File: src/rtl/alu_cmd_dispatcher.sv
// alu_cmd_dispatcher: buffers ALU commands in a small circular FIFO, drops
// illegal opcodes, and issues one command at a time to the memory-operand
// ALU. After every start it enforces a fixed number of idle cycles.
//
// Handshakes:
//   upstream: a command transfers on a cycle where cmd_valid && cmd_ready.
//             cmd_ready depends on registered state only, so it never
//             depends on cmd_valid.
//   ALU:      alu_start is a single-cycle pulse. It rises only while
//             alu_ready is high. alu_opcode and alu_addr are meaningful
//             while alu_start is high.
module alu_cmd_dispatcher #(
  parameter int DEPTH  = 4,
  parameter int OP_W   = 8,
  parameter int ADDR_W = 20,
  parameter int GAP    = 2
) (
  input  logic                     clk,
  input  logic                     rst,
  input  logic                     cmd_valid,
  output logic                     cmd_ready,
  input  logic [OP_W-1:0]          cmd_opcode,
  input  logic [ADDR_W-1:0]        cmd_addr,
  input  logic                     alu_ready,
  output logic                     alu_start,
  output logic [OP_W-1:0]          alu_opcode,
  output logic [ADDR_W-1:0]        alu_addr,
  output logic                     err_opcode,
  output logic [7:0]               err_count,
  output logic [$clog2(DEPTH):0]   fifo_level,
  output logic                     busy
);

  localparam int PTR_W = $clog2(DEPTH);
  localparam int LVL_W = PTR_W + 1;

  localparam logic [OP_W-1:0]  OP_ADD   = OP_W'(8'h05);
  localparam logic [OP_W-1:0]  OP_MUL   = OP_W'(8'h06);
  localparam logic [LVL_W-1:0] FULL_LVL = LVL_W'(DEPTH);
  localparam logic [2:0]       GAP_LOAD = 3'(GAP);

  // Dispatch state. ST_IDLE may issue. ST_GAP counts out the idle cycles
  // required after a start. Any other encoding falls back to ST_IDLE.
  typedef enum logic [1:0] {
    ST_IDLE = 2'b00,
    ST_GAP  = 2'b01
  } state_t;

  state_t            state;
  logic [2:0]        gap_cnt;

  logic [OP_W-1:0]   op_mem   [DEPTH];
  logic [ADDR_W-1:0] addr_mem [DEPTH];
  logic [PTR_W-1:0]  wr_ptr;
  logic [PTR_W-1:0]  rd_ptr;

  logic [OP_W-1:0]   hold_opcode;
  logic [ADDR_W-1:0] hold_addr;

  logic              opcode_legal;
  logic              xfer;
  logic              push;
  logic              drop;
  logic              pop;
  logic              fifo_nonempty;

  assign fifo_nonempty = (fifo_level != '0);
  assign cmd_ready     = (fifo_level != FULL_LVL);
  assign opcode_legal  = (cmd_opcode == OP_ADD) || (cmd_opcode == OP_MUL);
  assign xfer          = cmd_valid && cmd_ready;
  assign push          = xfer && opcode_legal;
  assign drop          = xfer && !opcode_legal;

  // Start is combinational so a queued command issues in the same cycle
  // alu_ready rises. It is masked during reset so nothing is issued then.
  assign alu_start = !rst && (state == ST_IDLE) && fifo_nonempty && alu_ready;
  assign pop       = alu_start;

  // Show the FIFO head while there is one. Otherwise repeat the last head.
  assign alu_opcode = fifo_nonempty ? op_mem[rd_ptr]   : hold_opcode;
  assign alu_addr   = fifo_nonempty ? addr_mem[rd_ptr] : hold_addr;

  assign busy = fifo_nonempty || (state != ST_IDLE);

  // FIFO storage. The array is not reset because only valid slots are read.
  always_ff @(posedge clk) begin
    if (push) begin
      op_mem[wr_ptr]   <= cmd_opcode;
      addr_mem[wr_ptr] <= cmd_addr;
    end
  end

  // FIFO pointers and occupancy. Pointers wrap naturally because DEPTH is a power of two.
  always_ff @(posedge clk) begin
    if (rst) begin
      wr_ptr     <= '0;
      rd_ptr     <= '0;
      fifo_level <= '0;
    end else begin
      if (push) begin
        wr_ptr <= wr_ptr + PTR_W'(1);
      end
      if (pop) begin
        rd_ptr <= rd_ptr + PTR_W'(1);
      end
      case ({push, pop})
        2'b10:   fifo_level <= fifo_level + LVL_W'(1);
        2'b01:   fifo_level <= fifo_level - LVL_W'(1);
        default: fifo_level <= fifo_level;
      endcase
    end
  end

  // Capture the head each cycle so the ALU outputs stay stable once the FIFO drains.
  always_ff @(posedge clk) begin
    if (rst) begin
      hold_opcode <= '0;
      hold_addr   <= '0;
    end else if (fifo_nonempty) begin
      hold_opcode <= op_mem[rd_ptr];
      hold_addr   <= addr_mem[rd_ptr];
    end
  end

  // Illegal-opcode reporting: one-cycle pulse and a saturating drop counter.
  always_ff @(posedge clk) begin
    if (rst) begin
      err_opcode <= 1'b0;
      err_count  <= 8'h00;
    end else begin
      err_opcode <= drop;
      if (drop && (err_count != 8'hFF)) begin
        err_count <= err_count + 8'h01;
      end
    end
  end

  // Dispatch FSM. Each start is followed by GAP cycles in ST_GAP.
  always_ff @(posedge clk) begin
    if (rst) begin
      state   <= ST_IDLE;
      gap_cnt <= 3'd0;
    end else begin
      case (state)
        ST_IDLE: begin
          if (alu_start) begin
            state   <= ST_GAP;
            gap_cnt <= GAP_LOAD;
          end
        end
        ST_GAP: begin
          if (gap_cnt <= 3'd1) begin
            state   <= ST_IDLE;
            gap_cnt <= 3'd0;
          end else begin
            gap_cnt <= gap_cnt - 3'd1;
          end
        end
        default: begin
          state   <= ST_IDLE;
          gap_cnt <= 3'd0;
        end
      endcase
    end
  end

  // Interface rules the ALU depends on.
  a_start_needs_ready : assert property (@(posedge clk) disable iff (rst)
    alu_start |-> alu_ready);
  a_start_legal_op    : assert property (@(posedge clk) disable iff (rst)
    alu_start |-> ((alu_opcode == OP_ADD) || (alu_opcode == OP_MUL)));
  a_no_start_in_gap   : assert property (@(posedge clk) disable iff (rst)
    (state == ST_GAP) |-> !alu_start);

endmodule
File: config.mk
export PLATFORM = ihp-sg13g2
export DESIGN_NAME = alu_cmd_dispatcher
export DESIGN_NICKNAME = d
export VERILOG_FILES = /design/src/rtl/alu_cmd_dispatcher.sv
export SDC_FILE = /design/constraint.sdc
export NUM_CORES = 1
export LEC_CHECK = 0
export ABC_AREA = 1
export ABC_CLOCK_PERIOD_IN_PS = 1890
export BUFFER_PORTS_ARGS = -buffer_cell sg13g2_buf_2
export CAP_MARGIN = 15
export CELL_PAD_IN_SITES_DETAIL_PLACEMENT = 1
export CELL_PAD_IN_SITES_GLOBAL_PLACEMENT = 1
export CORE_MARGIN = 22
export CORE_UTILIZATION = 52
export CTS_BUF_LIST = sg13g2_buf_8
export DETAILED_ROUTE_END_ITERATION = 8
export GPL_ROUTABILITY_DRIVEN = 0
export PLACE_DENSITY_LB_ADDON = 0.1
export SLEW_MARGIN = 10
export SYNTH_ARGS = -nofsm -noshare
export SYNTH_HDL_FRONTEND = slang
export SYNTH_SLANG_ARGS = --single-unit
File: constraint.sdc
create_clock -name clk -period 1.89 [get_ports clk]
set_input_delay 0.378 -clock clk [delete_from_list [all_inputs] [get_ports clk]]
set_output_delay 0.378 -clock clk [all_outputs]
set_load 0.05 [all_outputs]
[Word level (Yosys, flattened, before mapping)]
Memory sizes are Yosys's and may differ from the RTL's. A register that Yosys moved wholly into a read port is not among the register bits.
Cells that the tools add are included.
Cells by class
  add/subtract/negate cells: 6
  multiply operators: 0
  div/mod/pow operators: 0
  order comparisons: 1
  equality and inequality tests: 9
  shifts and indexed selects: 0
  multiplexer cells: 15
  bitwise logic cells: 0
  reduce and logical (&&, ||, !) cells: 16
Operators by type and width (number)
  $mux W20: 1
  $eq A8 B3 Y1 const B: 2
  $mux W2: 6
  $pmux W3 S2: 2
  $add A8 B1 Y8 const B: 1
  $mux W8: 1
  $ne A8 B8 Y1 const B: 1
  $logic_and A1 B1 Y1: 7
  $mux W3: 2
  $sub A3 B1 Y3 const B: 2
  $add A2 B1 Y2 const B: 2
  $eq A2 B1 Y1 const B: 2
  $ne A2 B2 Y1 const B: 2
  $pmux W2 S2: 1
  $reduce_bool A2 Y1: 2
  $add A3 B1 Y3 const B: 1
  $le A3 B1 Y1 const B: 1
  $ne A3 B3 Y1 const B: 1
  $reduce_bool A3 Y1: 1
  $eq A2 B2 Y1 const B: 1
  $logic_not A1 Y1: 2
  $logic_not A2 Y1: 1
  $logic_or A1 B1 Y1: 2
  $mux W1: 2
  $reduce_and A2 Y1: 1
Storage, ports and cells
  flip-flop bits (word level): 49
  latch bits: 0
  memory bits (writable): 112
  bits in read-only memories: 0
  bits of input ports: 32
  memories kept: 2
Memories
  addr_mem: depth 4, width 20, read ports 1, clocked after Yosys merged registers in 1, wr ports 1, line 53  | logic [ADDR_W-1:0] addr_mem [DEPTH];
  op_mem: depth 4, width 8, read ports 1, clocked after Yosys merged registers in 1, wr ports 1, line 52  | logic [OP_W-1:0] op_mem [DEPTH];

[Logic depth before layout (Yosys ltp)]
Gate-level depths: netlist of the first run.
  depth after elaboration: 6
  depth in mapped cells: 11

[Worst setup path before layout of the first run]
Ideal clock, no wire load.
  path type: register to output
  start: reg fifo_level[0]
  end: out alu_addr[0]
  arrival time: 1188 ps
  data required time: 1512 ps
  setup slack: 324 ps
  cell stages (with the launch flop): 8
  path buffers: 2
  cells stage by stage: dfrbpq_1 > nor2_2 > nand2_1 > buf_2 > inv_1 > buf_2 > nor2_1 > nor2_1
On the way
  cells in the longest elaborated chain, start to end: 2
RTL lines
  start, declared: line 30  | output logic [$clog2(DEPTH):0] fifo_level,
  start signal, assigned: line 107  | 2'b10: fifo_level <= fifo_level + LVL_W'(1);
  start signal, assigned: line 108  | 2'b01: fifo_level <= fifo_level - LVL_W'(1);
  start signal, assigned: line 109  | default: fifo_level <= fifo_level;
  $reduce_bool A3 Y1: line 67  | assign fifo_nonempty = (fifo_level != '0);
  $mux W20
  end, declared: line 27  | output logic [ADDR_W-1:0] alu_addr,
Every way passes these cells.

==> results.cfg, run 1 <==
[timing]
drv_fanout = 1
fin_tns_setup_ps = 0
relSlewSlack = 0.869
final-max-slew-violation-count = 0
fin_skew_ps = 7.66
fmax_ghz = 0.567
setup_viol = 0
post-route-min-period_ps = 1760
post-route-period-util = 0.934
hold_violations = 0
tightest_slew_ps = 330

[global_routing]
busiest_layer = Metal2
antenna_found_initial = 0
grt_max_degree = 17
metal3_usage = 0.130
grt_pass1_vias = 6797
grt_pass1_wl_um = 44100
metal4_usage = 0.000416
metal2_usage = 0.235
track_usage = 0.0884
grt_overflow_total = 0

[finish]
final_common_cell = o21ai_1
final_area_mm2 = 0.0168
syn_to_final_growth_pct = 21.7
final_util = 0.652
num_antenna_cells = 0
mostFrequentLayoutCells = o21ai_1 (166), tiehi (162), dfrbpq_1 (160)
drive_gt1_frac = 0.163
nets = 1189

[floorplan]
tap_cells = 0
boundaryPins = 75
dieArea_mm2 = 0.0429
dieWidth_um = 207
core-area_mm2 = 0.0258
rows = 42
die_h_um = 207
start_util = 0.536

[power_and_ir_drop]
p_int_mw = 7.92
pwr_density_cell_mw_per_mm2 = 668
power_frac_comb = 0.281
power_mw = 11.3
switchingPower_mw = 3.33
leakagePower_nw = 527
p_seq_frac = 0.458
peakVddDrop_mv = 8.81
switching_share = 0.296
p_clk_frac = 0.261

[placed_design]
placed_area_mm2 = 0.0155
port_buffers = 74
hpwl_um = 20300

[route]
vias = 6206
drt_iter0_markers = 287
avgViaCountPerCell = 5.36
firstDrtPassIters = 5
finalWirelength_um = 27400
drc = 0
final_antenna_net_count = 0
wire_per_inst_um = 23.7

[logic_synthesis]
synth_cell_type_count = 28
synthCells = 839
yosysWarnings = 1
ys_ff_latch = 162
syn_area_mm2 = 0.0138
postSynthAreaPerCell_um2 = 16.5
synth.yosys.seq_area_share = 0.574

[setup_path]
cp.arrival_ps = 1390
setup.worst_path.start_class = flip-flop
path_class = flip-flop to primary output
reg2regPathDepth = 9
required_ps = 1510
cp-end-kind = primary output
cp_max_fo = 8

[clocking]
clock_latency_ps = 310
clockBufferDepth = 3
cts_tree = built
root_buffer = buf_8
h-tree-depth = 5
clkSlewWorstSetupHoldPaths_ps = 30
cts_made_buffers = 49
cts.sinks = 162

[job]
drv_cap = 0

[outcome]
violations = max-fanout violations
status = finished with violations

[worst_hold_path]
min_path_type = input pin to flip-flop
hold_depth = 3
## power by group through the flow
stage | combinational, mW | clock [mW] | sequential (mW)
detailed placement | 3.03 | 0 | 5.18
CTS | 3.08 | 2.97 | 5.15
floorplan | 2.04 | 0 | 5.19
global route | 3.47 | 3.13 | 5.17
finish | 3.16 | 2.94 | 5.15
global placement | 2.98 | 0 | 5.17
## logic make-up (layout without fill, tap and decap cells)
family                    Yosys count  after routing  synth area share
AOI/OAI and AO/OA                 216            216             0.142
DFF                               162            162             0.574
buffers and inverters             130            287            0.0909
other                               1            162          0.000525
and+or+nand+nor                   324            324             0.186
xor gates and xnor gates            6              6           0.00630
## per-layer routing
metal	routed length, um	share of wire
Metal2	15900	0.58
Metal3	11200	0.41
Metal4	376	0.014
Metal5	0	0
## worst paths after layout
kind / from / endpoint / slack, ps
worst min register to register: op_mem[0][3]$_DFFE_PP_ / op_mem[0][3]$_DFFE_PP_ / 270
worst max register to register: fifo_level[0]$_SDFFE_PP0P_ / addr_mem[2][14]$_DFFE_PP_ / 380
worst min-delay path: cmd_addr[13] / addr_mem[2][13]$_DFFE_PP_ / 240
worst max-delay path: flip-flop / alu_addr[15] / 130
## flip-flops by register name, indices dropped and copies added, names as in the netlist, named ones only
name	flops
err_count	8
fifo_level	3
hold_opcode	8
gap_cnt	3
op_mem	32
addr_mem	80
rd_ptr	2
wr_ptr	2
state	1
err_opcode	1
hold_addr	20
## cell usage after synthesis, drive strengths merged
cell type | number | area, um2
buf | 52 | 815
nand2b | 5 | 45.4
a21o | 1 | 12.7
nand2 | 117 | 878
nor2 | 125 | 922
a21oi | 49 | 450
and3 | 6 | 76.2
dfrbpq | 162 | 7940
o21ai | 166 | 1510
inv | 78 | 443
nor3 | 38 | 345
xor2 | 2 | 29.0
nand4 | 1 | 10.9
and2 | 1 | 9.07
tiehi | 1 | 7.26
nand3 | 15 | 136
xnor2 | 4 | 58.1
nor2b | 16 | 156
## final cells by class
type | instances | area [um2]
clock inverter | 2 | 10.9
multi-input combinational | 546 | 4660
sequential | 162 | 7940
inverter | 78 | 455
timing repair buffer | 158 | 1450
fill | 1760 | 8990
clock buffer | 49 | 1160
tie | 162 | 1180
## repair_timing
| item | in CTS | in global routing |
|---|---|---|
| setup endpoints to repair | 21 | 26 |
| resized for setup | 15 | 31 |
| pin swaps | 0 | 1 |
| hold buffers | 0 | 0 |
| setup buffers | 0 | 2 |
## stage by stage
step / hold WS [ps] / setup slack, ps / instances
2_1_floorplan: 253 / 324 / 1000
3_3_place_gp: 264 / 212 / 1104
3_5_place_dp: 266 / 140 / 1104
4_1_cts: 212 / 1.57 / 1155
5_1_grt: 215 / -0.872 / 1157
6_report: 240 / 125 / 1157
## critical path: stages (launching register included)
cell	delay, ps
dfrbpq_2	210
inv_4	70
buf_2	150
buf_4	140
a21oi_1	90
o21ai_1	70
o21ai_1	80
nor2_1	100
nor2_1	60
buf_4	110
Power figures use the tool's default switching activity.
==> run 2: changes to the inputs <==
--- a/config.mk
+++ b/config.mk
@@ -7,14 +7,14 @@
 export LEC_CHECK = 0
 export ABC_AREA = 1
 export ABC_CLOCK_PERIOD_IN_PS = 1890
-export BUFFER_PORTS_ARGS = -buffer_cell sg13g2_buf_2
 export CAP_MARGIN = 15
 export CELL_PAD_IN_SITES_DETAIL_PLACEMENT = 1
 export CELL_PAD_IN_SITES_GLOBAL_PLACEMENT = 1
 export CORE_MARGIN = 22
-export CORE_UTILIZATION = 52
+export CORE_UTILIZATION = 55
 export CTS_BUF_LIST = sg13g2_buf_8
 export DETAILED_ROUTE_END_ITERATION = 8
+export DONT_BUFFER_PORTS = 1
 export GPL_ROUTABILITY_DRIVEN = 0
 export PLACE_DENSITY_LB_ADDON = 0.1
 export SLEW_MARGIN = 10
==> results.cfg, run 2 (same netlist as run 1, synthesis figures left out) <==
[outcome]
status = finished with violations
violations = max-fanout violations

[worst_hold_path]
min_path_type = input pin to flip-flop
min_from = rst
hold_depth = 1

[clocking]
cts.sinks = 162
cts_hold_buf = 0
h-tree-depth = 5
clock_latency_ps = 310
cts_tree = built
clkSlewWorstSetupHoldPaths_ps = 30
root_buffer = buf_8
cts_made_buffers = 49
clockBufferDepth = 3

[global_routing]
grt_pass1_wl_um = 44600
grt_max_degree = 48
grt_pass1_vias = 6652
grt_overflow_total = 0
antenna_found_initial = 0
track_usage = 0.0924

[timing]
tightest_slew_ps = 346
fin_skew_ps = 7.04
fmax_ghz = 0.568
drv_fanout = 1
post-route-period-util = 0.931
relSlewSlack = 0.862
hold_violations = 0
fin_tns_setup_ps = 0
post-route-min-period_ps = 1760
setup_viol = 0
final-max-slew-violation-count = 0

[finish]
nFillCells = 1601
mostFrequentLayoutCells = o21ai_1 (166), tiehi (162), dfrbpq_1 (160)
final_util = 0.683
largest_reg_flops = 80
num_antenna_cells = 0
final_common_cell = o21ai_1
nets = 1137
biggestRegsByFlops = addr_mem x80, op_mem x32, hold_addr x20
top_register = addr_mem
syn_to_final_growth_pct = 21.2
fin_cells = 1105
drive_gt1_frac = 0.129

[route]
final_antenna_net_count = 0
drc = 0
routed.top_layer = Metal4
vias = 6162
firstDrtPassIters = 4
drt_iter0_markers = 200
wl_metal2_um = 16400
metal4_length_um = 426
wire_per_inst_um = 25.4
finalWirelength_um = 28100
wl_metal3_um = 11300
avgViaCountPerCell = 5.58

[setup_path]
reg2regPathDepth = 9
cp_max_fo = 8
cp.arrival_ps = 1380
setup.worst_path.start_class = flip-flop
required_ps = 1510
cp-end-kind = primary output
rr_startpoint = fifo_level[1]$_SDFFE_PP0P_
path_class = flip-flop to primary output

[placed_design]
place_inst = 1053
hpwl_um = 20700
port_buffers = 0

[power_and_ir_drop]
peakVddDrop_mv = 9.50
pwr_density_cell_mw_per_mm2 = 718
power_mw = 12.0
leakagePower_nw = 466

[job]
drv_cap = 0

[floorplan]
boundaryPins = 75
rows = 41
dieArea_mm2 = 0.0410
dieWidth_um = 203
core-area_mm2 = 0.0245
start_util = 0.564
die_h_um = 203
tap_cells = 0
-- run 2: cell count changes in the layout (fill, tap and decap cells not counted), sizes merged --
cell  before  now
buf      207  155
-- run 2: path summary, 6_finish.rpt --
kind,end,slack (ps)
worst max-delay path,alu_opcode[1],130
worst max register to register,addr_mem[2][13]$_DFFE_PP_,440
worst min-delay path,err_count[7]$_SDFFE_PP0P_,140
worst min register to register,op_mem[1][3]$_DFFE_PP_,270
-- run 2: timing repair --
item,CTS,global route
pin swaps,0,3
endpoints found under the setup margin,22,26
setup buffers,0,1
gates resized for setup,14,23
-- run 2: worst max-delay path, stage by stage (launching register included) --
cell and delay [ps]:
dfrbpq_2 240, inv_4 60, buf_8 100, buf_2 90
a21oi_1 100, o21ai_1 90, o21ai_1 70, nor2_1 70
nor2_1 130, buf_8 130
-- run 2: power breakdown --
group	internal (mW)	switching, mW	total [mW]
logic	1.61	2.36	3.97
clock network	1.90	1.03	2.92
registers	5.06	0.0899	5.15
-- run 2: metal layers --
layer,up-vias,track usage
Metal5,-,0
Metal1,3218,-
Metal3,83,0.134
Metal4,0,0.000536
Metal2,2861,0.248
-- run 2: stage by stage --
| step | hold WS, ps | area, um2 | worst slack (ps) |
|---|---|---|---|
| final | 139 | 16800 | 130 |
| after floorplan | 253 | 15000 | 324 |
| after CTS | 140 | 16700 | 0.325 |
| after detailed placement | 269 | 15500 | 177 |
| after global placement | 264 | 15500 | 232 |
| after global routing | 134 | 16800 | -6.39 |
-- run 2: final cells by class --
cell class / count / area [um2] / area share
Timing Repair Buffer: 106 / 1350 / 0.0805
Clock buffer: 49 / 1160 / 0.0689
Sequential cell: 162 / 7940 / 0.474
Inverter: 78 / 454 / 0.0271
Clock inverter: 2 / 10.9 / 0.000649
Multi-Input combinational cell: 546 / 4680 / 0.279
Tie cell: 162 / 1180 / 0.0701
==> run 3: changes to the inputs <==
--- a/config.mk
+++ b/config.mk
@@ -6,7 +6,7 @@
 export NUM_CORES = 1
 export LEC_CHECK = 0
 export ABC_AREA = 1
-export ABC_CLOCK_PERIOD_IN_PS = 1890
+export ABC_CLOCK_PERIOD_IN_PS = 2100
 export CAP_MARGIN = 15
 export CELL_PAD_IN_SITES_DETAIL_PLACEMENT = 1
 export CELL_PAD_IN_SITES_GLOBAL_PLACEMENT = 1
==> constraint.sdc (replaced) <==
create_clock -name clk -period 2.1 [get_ports clk]
set_input_delay 0.42 -clock clk [delete_from_list [all_inputs] [get_ports clk]]
set_output_delay 0.42 -clock clk [all_outputs]
set_load 0.05 [all_outputs]
==> results.cfg, run 3 (same netlist as run 1, synthesis figures left out) <==
[outcome]
status = finished with violations
violations = max-fanout violations

[finish]
final_util = 0.673
biggestRegsByFlops = addr_mem x80, op_mem x32, hold_addr x20
drive_gt1_frac = 0.107
nets = 1133
mostFrequentLayoutCells = o21ai_1 (166), tiehi (162), dfrbpq_1 (161)
largest_reg_flops = 80
syn_to_final_growth_pct = 19.4
num_antenna_cells = 0
final_common_cell = o21ai_1
top_register = addr_mem

[route]
firstDrtPassIters = 4
avgViaCountPerCell = 5.56
vias = 6126
drt_iter0_markers = 260
final_antenna_net_count = 0
wire_per_inst_um = 26.0
finalWirelength_um = 28600
drc = 0

[timing]
hold_violations = 0
fin_skew_ps = 6.72
drv_fanout = 1
final-max-slew-violation-count = 0
relSlewSlack = 0.866
timing.final.ws_setup_ps = 122
post-route-period-util = 0.942
setup_viol = 0
hold_ws_ps = 177
fmax_ghz = 0.506
post-route-min-period_ps = 1980
tightest_slew_ps = 336

[setup_path]
reg2regPathDepth = 8
cp_max_fo = 8
worstPathCellList = inv_2, buf_4, buf_2, buf_1, a21oi_1, o21ai_1, o21ai_1, nor2_1, nor2_1, buf_8
required_ps = 1680
rr_endpoint = addr_mem[2][2]$_DFFE_PP_
cp.arrival_ps = 1560
cp-end-kind = primary output
cp_num_buf_inv = 5
cpMaxStageDelayCell = dfrbpq_1
critPathTopFamily = buffers and inverters
rr_startpoint = fifo_level[2]$_SDFFE_PP0P_
slowest_delay_ps = 220
r2r_setup_slack_ps = 440
setup.worst_path.start_class = flip-flop
path_class = flip-flop to primary output

[floorplan]
dieWidth_um = 203
dieArea_mm2 = 0.0410
die_h_um = 203
start_util = 0.564
rows = 41
tap_cells = 0
core-area_mm2 = 0.0245
boundaryPins = 75

[clocking]
clockBufferDepth = 3
postCtsSetupBuffers = 0
cts.sinks = 162
h-tree-depth = 5
cts_made_buffers = 49
clkSlewWorstSetupHoldPaths_ps = 30
cts_hold_buf = 0
root_buffer = buf_8
clock_latency_ps = 310
cts_tree = built

[global_routing]
antenna_found_initial = 0
grt_pass1_vias = 6656
grt_pass1_wl_um = 45400
track_usage = 0.0944
grt_max_degree = 48
grt_overflow_total = 0

[placed_design]
hpwl_um = 21300
place_ws_ps = 307
port_buffers = 0

[power_and_ir_drop]
peakVddDrop_mv = 9.95
power_mw = 10.6
pwr_density_cell_mw_per_mm2 = 640
leakagePower_nw = 470

[worst_hold_path]
min_path_type = input pin to flip-flop
hold_depth = 1
min_from = rst
min_to = state[0]$_SDFFE_PP0P_

[job]
drv_cap = 0
==> run 3: cell types whose count changed in the layout (fill, tap and decap cells not counted), moves of 2 or more <==
| cell | previous run | this run |
|---|---|---|
| buf_1 | 52 | 59 |
| buf_4 | 6 | 3 |
| buf_8 | 80 | 71 |
| inv_4 | 3 | 1 |
| nor2_1 | 110 | 121 |
| nor2_2 | 15 | 4 |
==> run 3: worst max path at each step <==
stage,cells after the start,start,endpoint,slack [ps]
after floorplan,7,fifo_level[0]$_SDFFE_PP0P_,alu_addr[0],490
after global placement,9,cmd_opcode[5],addr_mem[2][3]$_DFFE_PP_,370
after detailed placement,9,cmd_opcode[5],addr_mem[2][4]$_DFFE_PP_,310
after CTS,9,flip-flop,alu_addr[2],20
after global routing,10,flip-flop,alu_addr[15],-5
final,10,flip-flop,alu_addr[15],120
==> run 3: metrics by stage <==
step / std cells / cell area, um2 / setup TNS (ps)
after floorplan: 1000 / 15000 / 0
after global placement: 1050 / 15300 / 0
after detailed placement: 1050 / 15300 / 0
after CTS: 1101 / 16500 / 0
after global routing: 1101 / 16500 / -4.70
final: 1101 / 16500 / 0
==> run 3: metal layers <==
layer,global-route usage,vias up,wire length (um)
Metal4,0.000857,0,565
Metal2,0.257,2832,16800
Metal1,-,3209,-
Metal5,0,-,0
Metal3,0.134,85,11300
==> run 3: layout make-up <==
cell class	instances	area, um2
tie	162	1180
sequential	162	7940
multi-input combinational	546	4630
clock buffer	49	1160
inverter	78	445
clock inverter	2	10.9
fill	1634	8040
timing repair buffer	102	1150
==> run 3: what timing repair did <==
action,CTS,global route
hold endpoints to repair,0,0
endpoints found under the setup margin,0,19
resized for setup,0,10
==> run 3: where the power goes <==
| part | total [mW] | switching [mW] | internal [mW] |
|---|---|---|---|
| sequential | 4.63 | 0.0825 | 4.55 |
| combinational | 3.30 | 2.04 | 1.25 |
| clock | 2.64 | 0.929 | 1.71 |
| total | 10.6 | 3.06 | 7.51 |
==> run 3: worst reg2reg max path, stage by stage (launching register included) <==
cell	delay [ps]
dfrbpq_1	170
buf_1	220
a21oi_2	170
nand2_2	140
nor3_1	150
buf_1	280
buf_1	240
nand2_1	100
o21ai_1	60
